File: src/rtl/alu_pkg.sv
// Shared types for the ALU command issuer: ALU op encodings and issuer FSM states.
package alu_pkg;

  typedef enum logic [1:0] {
    OP_ADD = 2'b00,
    OP_SUB = 2'b01,
    OP_CMP = 2'b10,
    OP_AND = 2'b11
  } alu_op_e;

  typedef enum logic [1:0] {
    IDLE,
    WAIT,
    HOLD
  } issuer_state_e;

endpackage

File: src/rtl/alu_cmd_fifo.sv
// Synchronous command FIFO with an occupancy counter; no bypass from push to pop.
module alu_cmd_fifo #(
  parameter int DW    = 10,
  parameter int DEPTH = 4
) (
  input  logic          clk,
  input  logic          rst,
  input  logic          push,
  input  logic          pop,
  input  logic [DW-1:0] wdata,
  output logic [DW-1:0] rdata,
  output logic          full,
  output logic          empty
);

  localparam int AW = (DEPTH < 2) ? 1 : $clog2(DEPTH);

  logic [DW-1:0] mem_q [DEPTH];
  logic [AW-1:0] wr_ptr_q, wr_ptr_d;
  logic [AW-1:0] rd_ptr_q, rd_ptr_d;
  logic [AW:0]   count_q, count_d;
  logic          do_push, do_pop;

  assign full    = (count_q == (AW+1)'(DEPTH));
  assign empty   = (count_q == '0);
  assign do_push = push && !full;
  assign do_pop  = pop && !empty;
  assign rdata   = mem_q[rd_ptr_q];

  always_comb begin
    wr_ptr_d = wr_ptr_q;
    rd_ptr_d = rd_ptr_q;
    count_d  = count_q;
    if (do_push) wr_ptr_d = wr_ptr_q + AW'(1);
    if (do_pop)  rd_ptr_d = rd_ptr_q + AW'(1);
    case ({do_push, do_pop})
      2'b10:   count_d = count_q + (AW+1)'(1);
      2'b01:   count_d = count_q - (AW+1)'(1);
      default: count_d = count_q;
    endcase
  end

  // NOTE: state registers use non-blocking assignments so every flop samples pre-edge values.
  always_ff @(posedge clk or posedge rst) begin
    if (rst) begin
      wr_ptr_q <= '0;
      rd_ptr_q <= '0;
      count_q  <= '0;
    end else begin
      wr_ptr_q <= wr_ptr_d;
      rd_ptr_q <= rd_ptr_d;
      count_q  <= count_d;
    end
  end

  // NOTE: storage is deliberately not reset; empty/full come from the counter, so stale data is never read.
  always_ff @(posedge clk) begin
    if (do_push) mem_q[wr_ptr_q] <= wdata;
  end

endmodule

File: src/rtl/alu_cmd_issuer.sv
// Issues buffered commands to an ALU, waits its latency, and returns results in order.
module alu_cmd_issuer
  import alu_pkg::*;
#(
  parameter int WIDTH      = 4,
  parameter int FIFO_DEPTH = 4,
  parameter int ALU_LAT    = 0
) (
  input  logic             clk,
  input  logic             rst,
  input  logic             cmd_valid,
  output logic             cmd_ready,
  input  logic [1:0]       cmd_op,
  input  logic [WIDTH-1:0] cmd_a,
  input  logic [WIDTH-1:0] cmd_b,
  output logic [1:0]       alu_s,
  output logic [WIDTH-1:0] alu_a,
  output logic [WIDTH-1:0] alu_b,
  input  logic [WIDTH-1:0] alu_y,
  output logic             rsp_valid,
  input  logic             rsp_ready,
  output logic [1:0]       rsp_op,
  output logic [WIDTH-1:0] rsp_y,
  output logic             rsp_zero,
  output logic             busy,
  output logic [7:0]       ops_done
);

  localparam int ENTRY_W = 2*WIDTH + 2;
  localparam int CNT_W   = (ALU_LAT < 1) ? 1 : $clog2(ALU_LAT + 1);

  logic               fifo_push, fifo_pop, fifo_full, fifo_empty;
  logic [ENTRY_W-1:0] fifo_wdata, fifo_rdata;
  logic [1:0]         head_op;
  logic [WIDTH-1:0]   head_a, head_b;
  logic               load;

  issuer_state_e    state_q, state_d;
  logic [CNT_W-1:0] cnt_q, cnt_d;
  alu_op_e          alu_s_q, alu_s_d;
  logic [WIDTH-1:0] alu_a_q, alu_a_d, alu_b_q, alu_b_d;
  logic             rsp_valid_q, rsp_valid_d, rsp_zero_q, rsp_zero_d;
  logic [1:0]       rsp_op_q, rsp_op_d;
  logic [WIDTH-1:0] rsp_y_q, rsp_y_d;
  logic [7:0]       ops_done_q, ops_done_d;

  assign cmd_ready  = !fifo_full;
  assign fifo_push  = cmd_valid && cmd_ready;
  assign fifo_wdata = {cmd_op, cmd_a, cmd_b};
  assign {head_op, head_a, head_b} = fifo_rdata;

  alu_cmd_fifo #(
    .DW    (ENTRY_W),
    .DEPTH (FIFO_DEPTH)
  ) u_fifo (
    .clk   (clk),
    .rst   (rst),
    .push  (fifo_push),
    .pop   (fifo_pop),
    .wdata (fifo_wdata),
    .rdata (fifo_rdata),
    .full  (fifo_full),
    .empty (fifo_empty)
  );

  always_comb begin
    // NOTE: every signal gets a hold-value default first, so no path through the case infers a latch.
    state_d     = state_q;
    cnt_d       = cnt_q;
    alu_s_d     = alu_s_q;
    alu_a_d     = alu_a_q;
    alu_b_d     = alu_b_q;
    rsp_valid_d = rsp_valid_q;
    rsp_op_d    = rsp_op_q;
    rsp_y_d     = rsp_y_q;
    rsp_zero_d  = rsp_zero_q;
    ops_done_d  = ops_done_q;
    fifo_pop    = 1'b0;
    load        = 1'b0;

    case (state_q)
      IDLE: load = !fifo_empty;
      WAIT: begin
        if (cnt_q != '0) begin
          cnt_d = cnt_q - CNT_W'(1);
        end else begin
          rsp_y_d     = alu_y;
          rsp_op_d    = alu_s_q;
          rsp_zero_d  = (alu_y == '0);
          rsp_valid_d = 1'b1;
          state_d     = HOLD;
        end
      end
      HOLD: begin
        if (rsp_ready) begin
          rsp_valid_d = 1'b0;
          ops_done_d  = ops_done_q + 8'd1;
          state_d     = IDLE;
          load        = !fifo_empty;
        end
      end
      default: state_d = IDLE;
    endcase

    // Pop from IDLE or straight out of a completed HOLD share one load path.
    if (load) begin
      fifo_pop = 1'b1;
      alu_s_d  = alu_op_e'(head_op);
      alu_a_d  = head_a;
      alu_b_d  = head_b;
      cnt_d    = CNT_W'(ALU_LAT);
      state_d  = WAIT;
    end
  end

  always_ff @(posedge clk or posedge rst) begin
    if (rst) begin
      state_q     <= IDLE;
      cnt_q       <= '0;
      alu_s_q     <= OP_ADD;
      alu_a_q     <= '0;
      alu_b_q     <= '0;
      rsp_valid_q <= 1'b0;
      rsp_op_q    <= '0;
      rsp_y_q     <= '0;
      rsp_zero_q  <= 1'b1;
      ops_done_q  <= '0;
    end else begin
      state_q     <= state_d;
      cnt_q       <= cnt_d;
      alu_s_q     <= alu_s_d;
      alu_a_q     <= alu_a_d;
      alu_b_q     <= alu_b_d;
      rsp_valid_q <= rsp_valid_d;
      rsp_op_q    <= rsp_op_d;
      rsp_y_q     <= rsp_y_d;
      rsp_zero_q  <= rsp_zero_d;
      ops_done_q  <= ops_done_d;
    end
  end

  assign alu_s     = alu_s_q;
  assign alu_a     = alu_a_q;
  assign alu_b     = alu_b_q;
  assign rsp_valid = rsp_valid_q;
  assign rsp_op    = rsp_op_q;
  assign rsp_y     = rsp_y_q;
  assign rsp_zero  = rsp_zero_q;
  assign ops_done  = ops_done_q;
  assign busy      = (state_q != IDLE) || !fifo_empty;

endmodule

File: config.mk
export PLATFORM = ihp-sg13g2
export DESIGN_NAME = alu_cmd_issuer
export DESIGN_NICKNAME = d
export VERILOG_FILES = /design/src/rtl/alu_pkg.sv /design/src/rtl/alu_cmd_fifo.sv /design/src/rtl/alu_cmd_issuer.sv
export SDC_FILE = /design/constraint.sdc
export NUM_CORES = 1
export LEC_CHECK = 0
export BUFFER_PORTS_ARGS = -buffer_cell sg13g2_buf_2
export CAP_MARGIN = 10
export CORE_MARGIN = 24
export CORE_UTILIZATION = 40
export DETAILED_ROUTE_END_ITERATION = 8
export PLACE_DENSITY = 0.58
export SYNTH_ARGS = -nofsm -noshare
export SYNTH_HDL_FRONTEND = slang
export SYNTH_SLANG_ARGS = --single-unit
File: constraint.sdc
create_clock -name clk -period 1.2 [get_ports clk]
set_input_delay 0.24 -clock clk [delete_from_list [all_inputs] [get_ports clk]]
set_output_delay 0.24 -clock clk [all_outputs]
set_load 0.05 [all_outputs]
==> results of run 1 <==
==> state kept, by name, summed over array words and instances, names as in the netlist <==
name and count:
rsp_op 2, rsp_valid 1, alu_a 4, rsp_y 4
u_fifo.rd_ptr_q 2, u_fifo.mem_q 40, state_q 2, alu_s 2
rsp_zero 1, ops_done 8, u_fifo.wr_ptr_q 2, u_fifo.count_q 3
alu_b 4
==> timing repair <==
action	CTS	global route
pin swaps	0	0
setup endpoints to repair	1	2
cloned	0	0
gates resized for setup	2	3
==> layout by cell type (no fill, tap or decap), types with 3 or more instances in the layout <==
cell type,n
o21ai_1,4
xnor2_1,9
tiehi,40
buf_2,50
xor2_1,4
a21oi_1,3
and2_1,3
inv_1,12
nand2_1,7
nor2_1,4
nor3_2,3
mux4_1,10
buf_8,17
mux2_1,57
dfrbpq_1,74
buf_4,5
buf_1,13
nand3b_1,3
==> how the worst max path moves through the flow <==
stage	slack, ns	from	endpoint
floorplan	0.14	rst	alu_a[0]$_DFFE_PP0P_
global route	0.003	u_fifo.count_q[0]$_DFFE_PP0P_	busy
detailed placement	0.03	rsp_ready	alu_a[2]$_DFFE_PP0P_
finish	0.09	u_fifo.count_q[0]$_DFFE_PP0P_	busy
global placement	0.05	rsp_ready	u_fifo.rd_ptr_q[1]$_DFFE_PP0P_
CTS	0.01	u_fifo.count_q[2]$_DFFE_PP0P_	busy
==> area by class of cell <==
cell class                      instances  share of cell area, %
Sequential cell                        75                  51.63
Multi-Input combinational cell        126                  29.03
Timing Repair Buffer                   68                  8.843
Clock buffer                           17                  5.505
Tie cell                               40                  4.077
Inverter                                7                 0.5352
Clock inverter                          5                 0.3823
==> stage by stage <==
step	util, %	setup WS [ns]	hold slack (ns)	cell area [um^2]	std cells
floorplan	-	0.1447	0.2814	6183	257
global placement	46.93	0.04567	0.2726	6679	316
detailed placement	46.93	0.02704	0.2818	6679	316
CTS	49.97	0.01437	0.09632	7111	338
global route	50.03	0.003263	0.08640	7120	338
finish	50.03	0.08715	0.1107	7120	338
==> logic make-up (layout without fill, tap and decap cells) <==
group           Yosys count  count (layout)  share of synthesized area [%]
buf+inv                  16              97                          2.829
mux                      67              67                          23.99
other cells               1              40                         0.1230
xor+xnor                 13              13                          3.198
compound gates           10              10                          1.752
flops                    75              75                          62.27
simple gates             36              36                          5.843
==> where the power goes <==
group          internal, mW  switching (mW)
Sequential             5.06           0.520
Combinational          1.69            1.45
Clock                  1.02           0.642
==> routing by layer <==
| metal | routed length [um] | part of all wire (%) | vias to the layer above |
|---|---|---|---|
| Metal3 | 4365 | 48 | 8 |
| Metal2 | 4700 | 52 | 825 |
| Metal4 | 40 | 0.44 | 0 |
| Metal5 | 0 | 0 | - |
| Metal1 | - | - | 1044 |
==> metrics.md, run 1 <==
| Metric | Value |
|---|---|
| Outcome | finished with violations |
| Failing checks | max-fanout violations |
| Total count of hold-check failures in the final report | 0 |
| Initial Utilization | ~41% |
| Vias per inst | 5.553 |
| Cells traversed along the worst timing path | nor3_2, nand2_2, buf_4 |
| Startpoint of the most critical register-to-register path | u_fifo.count_q[0]$_DFFE_PP0P_ |
| Fin. max-slew vios | 0 |
| Hold Path Depth | 2 |
| Area of the multi-input gates | a little over 2000 um^2 |
| Clock tree from TritonCTS | built |
| Hold-fix buffer count after cts | 0 |
| Cell type group with the largest total delay on the critical path | flip-flops |
| Inserted Clock Buffers | 17 |
| Number of global-route vias before repair | slightly above 2000 |
| Depth of the worst register-to-register path | 5 |
| Slowest CP cell | dfrbpq_1 |
| Transition time of the tightest slew-check pin | approximately 0.28 ns |
| Level count of the clock H-tree | 4 |
| Clock sink count | 75 |
| Count of vias placed by the detailed router | approximately 1900 |
| Antenna violations before repair | 0 |
| FF+latch area | between 3000 and 4000 um^2 |
| Max incr delay on CP | approximately 0.22 ns |
| Number of I/O port buffers | 45 |
| Global Route Metal3 Usage | a little under 8% |
| Post CTS Setup Buffer Count | 0 |
| Worst vdd rail ir drop | ~27 mV |
| Startpoint types | flop |
| Sort of element at the end of the critical path | output pin |
| Hpwl dp | a little under 7000 um |
| Number of tap cells added at floorplan | 0 |
| Fin Clk Skew | around 0.0034 ns |
| Number of buffers on the longest clock path | 2 |
| Post-DRT Antenna Nets | 0 |
| Power Total | roughly 10 mW |
| Count of filler cells inserted in the layout | about 800 |
| R2r setup slk | about 0.12 ns |
| Final setup viols | 0 |
| Vertical die dimension | between 150 and 200 um |
| Worst Path Required | between 0.9 and 1 ns |
| R2r endpoint | u_fifo.mem_q[3][3]$_DFFE_PP_ |
| GRT Max-Usage Layer | Metal2 |
| Area share of the largest cell type after synthesis | between 60 and 70% |
| Global routing Metal2 resource utilization | 11.01% |
| Synthesis Warnings | 1 |
| Global-route wire length before repair | about 14000 um |
| Number of buffer and inverter instances along the worst setup path | 1 |
| HP Start | alu_y[2] |
| Hold Path Class | input port to flop |
| Top cells by area in the synthesized netlist | dfrbpq_1, mux2_1, mux4_1, xnor2_1, buf_4 |
| Highest achievable clock rate | ~0.9 GHz |
| GRT Residual Overflow | 0 |
| Clock transition at the register clock pins on the worst setup and hold paths after CTS | about 0.030 ns |
| Post-Route WL | around 9000 um |
| Number of gates on the worst path with buffers counted | 3 |
| Number of optimization iterations in the first detailed-route pass | 4 |
| Layout area overhead | 20.66% |
| PwrDens | 1459 nW/um^2 |
| DRC Markers | 0 |
| Synth Register Bits | between 70 and 80 |
| Hold EP | rsp_y[2]$_DFFE_PP0P_ |
| Global routing usage summed across all routing layers | under 10% |
| Final clock period utilization by the worst path | between 90% and 100% |
| Part of the Yosys area used for sequential elements | roughly 62% |
| Synthesized instance count | around 220 |
| Leakage dissipation | roughly 490 nW |
| Die area | roughly 29000 um^2 |
| Worst slew margin | approximately nine tenths |
| Final net count | approximately 350 |
| Max-fanout violation count | 1 |
| Classification of the worst setup path | flop to output pin |
| Top-level port count | 46 |
| Area of the core region | 14230 um^2 |
| Ratio of cells with drive above 1 in the final layout | 23.96% |
| Final critical delay including setup and external delays | roughly 1.1 ns |
| Critical path peak fanout | 5 |
| Top FF cell, synth | dfrbpq_1 |
| Largest net degree at the start of global routing | 17 |
| Metal4 Resource Use GR | 0% |
| Fin Setup TNS | 0 ns |
| CP arrival | 0.87 ns |
| Netlist area before placement | between 5000 and 6000 um^2 |
| Most frequent cell after synthesis | dfrbpq_1 |
| Antenna fix cells | 0 |
| Unique masters post-synth | 30 |
| Cell type contributing the most total cell area after synthesis | dfrbpq_1 |
| Average cell area after synthesis | between 20 and 30 um^2 |
| Root Driver | buf_4 |
| Max-cap violations | 0 |
| Unrepaired setup endpoints after global routing | no |
| Die W | approximately 170 um |
| Number of rows in the core area | 31 |
| Final weighted congestion of routability-driven global placement | roughly 0.54 |
| Commonest cells in the netlist | dfrbpq_1, mux2_1, mux4_1 |
| Iteration-0 DRC count of the detailed router | 94 |
| Skew-Pair Late Insertion Delay | between 0.3 and 0.4 ns |
| Routed wire length per instance | around 27 um |
(Power assumes the default switching activity.)
==> run 2: changes to the inputs <==
Settings changed: CORE_ASPECT_RATIO set to 1.5.
==> run 2 against run 1 <==
The flow still finishes with violations (max-fanout violations). Clock skew up 0.0077 ns. Global-route usage is 0.24 points higher. Total power up 11%. Clock power grew 70%. Final cell count unchanged. Sequential share of layout area shrank 2.4 points. Via count decreased by 0.16%. Setup slack lost 0.0010 ns. Count of clock-buffer cells in the layout stayed put. Wire length grew 5.7%.
==> metrics.md, run 2 (synthesis results as in run 1) <==
| Metric | Value |
|---|---|
| Max reg flops | 40 (unchanged) |
| Layout area overhead | 26.51% (was 20.66%) |
| Final critical delay including setup and external delays | 1.114 ns (was 1.113 ns) |
| Final cell area excluding filler cells | 7464 um^2 (was 7120 um^2) |
| Fin. max-slew vios | 0 (unchanged) |
| Critical path peak fanout | 5 (unchanged) |
| Placed cell count | 315 (was 316) |
| GRT Residual Overflow | 0 (unchanged) |
| Number of I/O port buffers | 45 (unchanged) |
| Most flop-heavy register | u_fifo.mem_q (unchanged) |
| Final clock period utilization by the worst path | 92.82% (was 92.74%) |
| Largest net degree at the start of global routing | 17 (unchanged) |
| Inserted Clock Buffers | 17 (unchanged) |
| R2r setup slk | 0.11 ns (was 0.12 ns) |
| Initial Utilization | 41.54% (was 41.46%) |
| Most frequent standard cell in the layout excluding fill and tap cells | dfrbpq_1 (unchanged) |
| PwrDens | 1548 nW/um^2 (was 1459 nW/um^2) |
| Vias per inst | 5.544 (was 5.553) |
| Ratio of cells with drive above 1 in the final layout | 23.37% (was 23.96%) |
| DRT Metal2 WL | 5192 um (was 4700 um) |
| Antenna fix cells | 0 (unchanged) |
| Count of filler cells inserted in the layout | 762 (was 786) |
| Final setup viols | 0 (unchanged) |
| Fin Setup TNS | 0 ns (unchanged) |
| Transition time of the tightest slew-check pin | 0.2837 ns (was 0.2802 ns) |
| Setup slack at placement | 0.09113 ns (was 0.02704 ns) |
| Skew-Pair Late Insertion Delay | 0.30 ns (was 0.33 ns) |
| Startpoint types | flop (unchanged) |
| Clock tree from TritonCTS | built (unchanged) |
| Final weighted congestion of routability-driven global placement | 0.5286 (was 0.5351) |
| Clock sink count | 75 (unchanged) |
| Fin Clk Skew | 0.01118 ns (was 0.003450 ns) |
| Non-filler instance count after layout | 338 (unchanged) |
| Failing checks | max-fanout violations (unchanged) |
| Max-fanout violation count | 1 (unchanged) |
| Die W | 147.2 um (was 169.5 um) |
| Hpwl dp | 7276 um (was 6765 um) |
| DRC Markers | 0 (unchanged) |
| Leakage dissipation | 477.6 nW (was 490.2 nW) |
| Total count of hold-check failures in the final report | 0 (unchanged) |
| Count of vias placed by the detailed router | 1874 (was 1877) |
| Clock transition at the register clock pins on the worst setup and hold paths after CTS | 0.03 ns (about the same) |
| Placement-stage cell area | 6664 um^2 (was 6679 um^2) |
| Final net count | 353 (unchanged) |
| Routed wire length per instance | 28.48 um (was 26.94 um) |
| CP arrival | 0.87 ns (about the same) |
| Final standard cell utilization of the core | 52.55% (was 50.03%) |
| Area of the multi-input gates | 2059 um^2 (was 2067 um^2) |
| Vertical die dimension | 196.8 um (was 169.5 um) |
| Area of the core region | 14200 um^2 (was 14230 um^2) |
| Top-level port count | 46 (unchanged) |
| Global routing usage summed across all routing layers | 4.847% (was 4.602%) |
| Number of rows in the core area | 38 (was 31) |
| Number of tap cells added at floorplan | 0 (unchanged) |
| Post-Route WL | 9625 um (was 9106 um) |
| Metal4 wirelength from detailed routing | 94 um (was 40 um) |
| Iteration-0 DRC count of the detailed router | 60 (was 94) |
| Hold Path Class | input port to flop (unchanged) |
| Post-DRT Antenna Nets | 0 (unchanged) |
| Number of buffers on the longest clock path | 2 (unchanged) |
| Level count of the clock H-tree | 4 (unchanged) |
| Outcome | finished with violations (unchanged) |
| Global-route wire length before repair | 14850 um (was 14230 um) |
| Unrepaired setup endpoints after global routing | no (unchanged) |
| Highest achievable clock rate | 0.8978 GHz (was 0.8986 GHz) |
| Metal3 layer wire length in the routed design | 4338 um (was 4365 um) |
| Classification of the worst setup path | flop to output pin (unchanged) |
| Setup slack after layout | 0.08612 ns (was 0.08715 ns) |
| Highest-count cells in the layout ignoring fill and taps | dfrbpq_1, mux2_1, buf_2 (unchanged) |
| Root Driver | buf_8 (was buf_4) |
| Max-cap violations | 0 (unchanged) |
| Sort of element at the end of the critical path | output pin (unchanged) |
| Worst Path Required | 0.96 ns (about the same) |
| FF+latch area | 3674 um^2 (was 3676 um^2) |
| Number of optimization iterations in the first detailed-route pass | 4 (unchanged) |
| Worst slew margin | 88.68% (was 88.82%) |
| Antenna violations before repair | 0 (unchanged) |
| Number of global-route vias before repair | 2122 (was 2048) |
| Worst vdd rail ir drop | 10.58 mV (was 26.57 mV) |
| Die area | 28950 um^2 (was 28720 um^2) |
## run 2: cell types whose count changed in the layout (fill, tap and decap cells not counted), moves of 2 or more
cell	before	now
buf_2	50	52
buf_4	5	3
buf_8	17	2
buf_16	0	16
## run 2: metal layers
metal	GRT usage (%)	part of all wire (%)
Metal3	7.737	45
Metal4	0.1255	0.98
Metal2	11.99	54
Metal5	0	0
## run 2: final timing paths
kind                                                 to                           from  depth (start not counted)
hold reg to reg                 ops_done[0]$_DFFE_PP0P_        ops_done[0]$_DFFE_PP0P_                          1
setup / recovery                                   busy  u_fifo.count_q[1]$_DFFE_PP0P_                          4
hold / removal                     rsp_y[0]$_DFFE_PP0P_                       alu_y[0]                          2
max in group asynchronous          alu_a[3]$_DFFE_PP0P_                            rst                          3
setup reg to reg           u_fifo.mem_q[3][4]$_DFFE_PP_  u_fifo.count_q[0]$_DFFE_PP0P_                          5
min in group asynchronous       ops_done[7]$_DFFE_PP0P_                            rst                          2
## run 2: final cells by class
cell class / count / area share, %
Timing Repair Buffer: 68 / 8.386
Tie cell: 40 / 3.889
Clock buffer: 17 / 10.04
Inverter: 7 / 0.5105
Multi-Input combinational cell: 126 / 27.59
Clock inverter: 5 / 0.3646
Sequential cell: 75 / 49.22
## run 2: through the flow
step                      power, mW  hold slack [ns]
after floorplan               8.013           0.2814
after global placement        8.765           0.2758
after detailed placement      8.811           0.2841
after CTS                     11.70           0.1289
after global routing          12.07           0.1142
final                         11.56           0.1489
## run 2: repair_timing
item                                    CTS  global route
setup buffers                             0             1
hold buffers                              0             0
pin swaps                                 0             1
resized for setup                         1             3
endpoints found under the setup margin    1             4
## run 2: critical path: stages, from the launching register on
cell,delay [ns]
dfrbpq_1,0.18
buf_2,0.10
nor3_2,0.11
nand2_1,0.07
buf_4,0.12
## run 2: report_power, final
part	switching (mW)	internal [mW]
sequential	0.487	5.06
clock	0.815	2.00
combinational	1.50	1.69
total	2.80	8.76
==> run 3: changes to the inputs <==
--- a/config.mk
+++ b/config.mk
@@ -16,2 +16,3 @@
 export SYNTH_HDL_FRONTEND = slang
 export SYNTH_SLANG_ARGS = --single-unit
+export TNS_END_PERCENT = 1
==> constraint.sdc (replaced) <==
create_clock -name clk -period 1.2 [get_ports clk]
set_input_delay 0.12 -clock clk [delete_from_list [all_inputs] [get_ports clk]]
set_output_delay 0.12 -clock clk [all_outputs]
set_load 0.05 [all_outputs]
==> run 3 against run 2 <==
The run still ends with max-fanout violations unresolved. Highest routed layer unchanged. Via count grew 1.4%. Critical endpoint is now u_fifo.mem_q[2][8]$_DFFE_PP_. Final cell count grew 0.59%. Count of clock-buffer cells in the layout is the same.
==> metrics.md, run 3 (synthesis results as in run 1) <==
| Metric | Value |
|---|---|
| Non-filler instance count after layout | 340 (was 338) |
| Max reg flops | 40 (unchanged) |
| Setup slack after layout | 0.1169 ns (was 0.08612 ns) |
| Startpoint of the most critical register-to-register path | u_fifo.count_q[0]$_DFFE_PP0P_ (unchanged) |
| Final net count | 355 (was 353) |
| Clock sink count | 75 (unchanged) |
| Number of rows in the core area | 38 (unchanged) |
| Max-fanout violation count | 1 (unchanged) |
| Routed wire length per instance | 27.56 um (was 28.48 um) |
| Worst vdd rail ir drop | 9.113 mV (was 10.58 mV) |
| Max-cap violations | 0 (unchanged) |
| Count of filler cells inserted in the layout | 753 (was 762) |
| Max incr delay on CP | 0.21 ns (was 0.18 ns) |
| Leakage dissipation | 478.4 nW (was 477.6 nW) |
| Area of the multi-input gates | 2059 um^2 (unchanged) |
| Vias per inst | 5.591 (was 5.544) |
| Most frequent standard cell in the layout excluding fill and tap cells | dfrbpq_1 (unchanged) |
| Count of vias placed by the detailed router | 1901 (was 1874) |
| Number of tap cells added at floorplan | 0 (unchanged) |
| Final clock period utilization by the worst path | 90.26% (was 92.82%) |
| Antenna violations before repair | 0 (unchanged) |
| Fin. max-slew vios | 0 (unchanged) |
| Global-route wire length before repair | 14840 um (was 14850 um) |
| FF+latch area | 3674 um^2 (unchanged) |
| Worst Path Required | 1.37 ns (was 0.96 ns) |
| Outcome | finished with violations (unchanged) |
| Total count of hold-check failures in the final report | 0 (unchanged) |
| Critical path peak fanout | 7 (was 5) |
| GRT Max-Usage Layer | Metal2 (unchanged) |
| Level count of the clock H-tree | 4 (unchanged) |
| Vertical die dimension | 196.8 um (unchanged) |
| HP Start | cmd_b[2] (was alu_y[0]) |
| Slowest CP cell | buf_1 (was dfrbpq_1) |
| Power Total | 11.49 mW (was 11.56 mW) |
| Clock tree from TritonCTS | built (unchanged) |
| Cells traversed along the worst timing path | nor2_1, a21oi_2, nand3b_1, buf_1, mux2_1 (was buf_2, nor3_2, nand2_1, buf_4) |
| Final weighted congestion of routability-driven global placement | 0.5338 (was 0.5286) |
| Worst hold margin | 0.03989 ns (was 0.1489 ns) |
| DRC Markers | 0 (unchanged) |
| Largest net degree at the start of global routing | 17 (unchanged) |
| Fin Setup TNS | 0 ns (unchanged) |
| Worst slew margin | 89.95% (was 88.68%) |
| Metal4 wirelength from detailed routing | 28 um (was 94 um) |
| PwrDens | 1540 nW/um^2 (was 1548 nW/um^2) |
| Antenna fix cells | 0 (unchanged) |
| Final critical delay including setup and external delays | 1.083 ns (was 1.114 ns) |
| Classification of the worst setup path | flop to flop (was flop to output pin) |
| Skew-Pair Late Insertion Delay | 0.29 ns (was 0.30 ns) |
| Transition time of the tightest slew-check pin | 0.2519 ns (was 0.2837 ns) |
| Initial Utilization | 41.54% (unchanged) |
| Startpoint types | flop (unchanged) |
| Number of I/O port buffers | 45 (unchanged) |
| CP arrival | 1.25 ns (was 0.87 ns) |
| GRT Residual Overflow | 0 (unchanged) |
| Hold Path Class | input port to flop (unchanged) |
| Die area | 28950 um^2 (unchanged) |
| Number of optimization iterations in the first detailed-route pass | 4 (unchanged) |
| Highest achievable clock rate | 0.9233 GHz (was 0.8978 GHz) |
| Ratio of cells with drive above 1 in the final layout | 21.18% (was 23.37%) |
| Number of global-route vias before repair | 2147 (was 2122) |
| Clock transition at the register clock pins on the worst setup and hold paths after CTS | 0.03 ns (about the same) |
| Fin Clk Skew | 0.006605 ns (was 0.01118 ns) |
| Area of the core region | 14200 um^2 (unchanged) |
| Final setup viols | 0 (unchanged) |
| Hpwl dp | 7253 um (was 7276 um) |
| CP Launch Point | u_fifo.count_q[0]$_DFFE_PP0P_ (was u_fifo.count_q[1]$_DFFE_PP0P_) |
| Root Driver | buf_8 (unchanged) |
| Global routing usage summed across all routing layers | 4.747% (was 4.847%) |
| Number of buffers on the longest clock path | 2 (unchanged) |
| Iteration-0 DRC count of the detailed router | 79 (was 60) |
| Sort of element at the end of the critical path | flop (was output pin) |
| Post CTS Setup Buffer Count | 0 (unchanged) |
| Post-DRT Antenna Nets | 0 (unchanged) |
| Global Route Metal3 Usage | 7.664% (was 7.737%) |
| Inserted Clock Buffers | 17 (unchanged) |
| Post-Route WL | 9371 um (was 9625 um) |
| Setup slack at placement | 0.1192 ns (was 0.09113 ns) |
| Top-level port count | 46 (unchanged) |
| Global routing Metal2 resource utilization | 11.75% (was 11.99%) |
| Metal3 layer wire length in the routed design | 4343 um (was 4338 um) |
| DRT Metal2 WL | 4999 um (was 5192 um) |
| Failing checks | max-fanout violations (unchanged) |
| Unrepaired setup endpoints after global routing | no (unchanged) |
| Highest-count cells in the layout ignoring fill and taps | dfrbpq_1, mux2_1, buf_2 (unchanged) |
| Layout area overhead | 26.48% (was 26.51%) |
| Most flop-heavy register | u_fifo.mem_q (unchanged) |
| Metal4 Resource Use GR | 0% (was 0.1255%) |
| Placed cell count | 315 (unchanged) |
| Die W | 147.2 um (unchanged) |
-- run 3: changes by cell type in the layout (fill, tap and decap cells not counted) --
| cell | change |
|---|---|
| buf_8 | -1 |
| buf_2 | -3 |
| dlygate4sd3_1 | +3 |
| buf_4 | -3 |
| buf_1 | +6 |
-- run 3: worst max-delay path: cells and delay by family (launching register included) --
kind | cells | cell delay, ns
flip-flops | 1 | 0.20
multiplexers | 1 | 0.21
buffers and inverters | 1 | 0.21
AND/OR/NAND/NOR | 2 | 0.20
AO/OA/AOI/OAI | 1 | 0.14
-- run 3: path summary, 6_finish.rpt --
check / depth (start not counted) / end / slack (ns)
hold reg to reg: 1 / ops_done[6]$_DFFE_PP0P_ / 0.30
hold / removal: 2 / u_fifo.mem_q[3][2]$_DFFE_PP_ / 0.04
setup reg to reg: 5 / u_fifo.mem_q[2][8]$_DFFE_PP_ / 0.12
setup / recovery: 5 / u_fifo.mem_q[2][8]$_DFFE_PP_ / 0.12
max in group asynchronous: 3 / u_fifo.count_q[2]$_DFFE_PP0P_ / 0.71
min in group asynchronous: 2 / ops_done[7]$_DFFE_PP0P_ / 0.19
-- run 3: repair_timing --
action	4_1_cts	5_1_grt
gates resized for setup	0	1
hold buffers	0	3
setup endpoints to repair	0	1
hold endpoints to repair	0	3
-- run 3: final cells by class --
type	count	share of cell area, %
flip-flops and latches	75	49.23
multi-input cells	126	27.60
clock buffers	17	10.04
repair buffers	70	8.364
tie cells	40	3.890
inverters	7	0.5106
clock inverters	5	0.3647
-- run 3: routing by layer --
metal   share of wire, %  vias up
Metal1                 -     1051
Metal2                53      842
Metal3                46        8
Metal4              0.30        0
Metal5                 0        -
-- run 3: metrics by stage --
step | instance area (um^2) | util, %
3_5_place_dp | 6630 | 46.68
6_report | 7463 | 52.54
2_1_floorplan | 6183 | -
3_3_place_gp | 6630 | 46.68
4_1_cts | 7406 | 52.15
5_1_grt | 7463 | 52.54
-- run 3: report_power, final --
group / switching, mW / internal (mW)
sequential: 0.471 / 5.06
clock: 0.810 / 2.00
combinational: 1.49 / 1.65
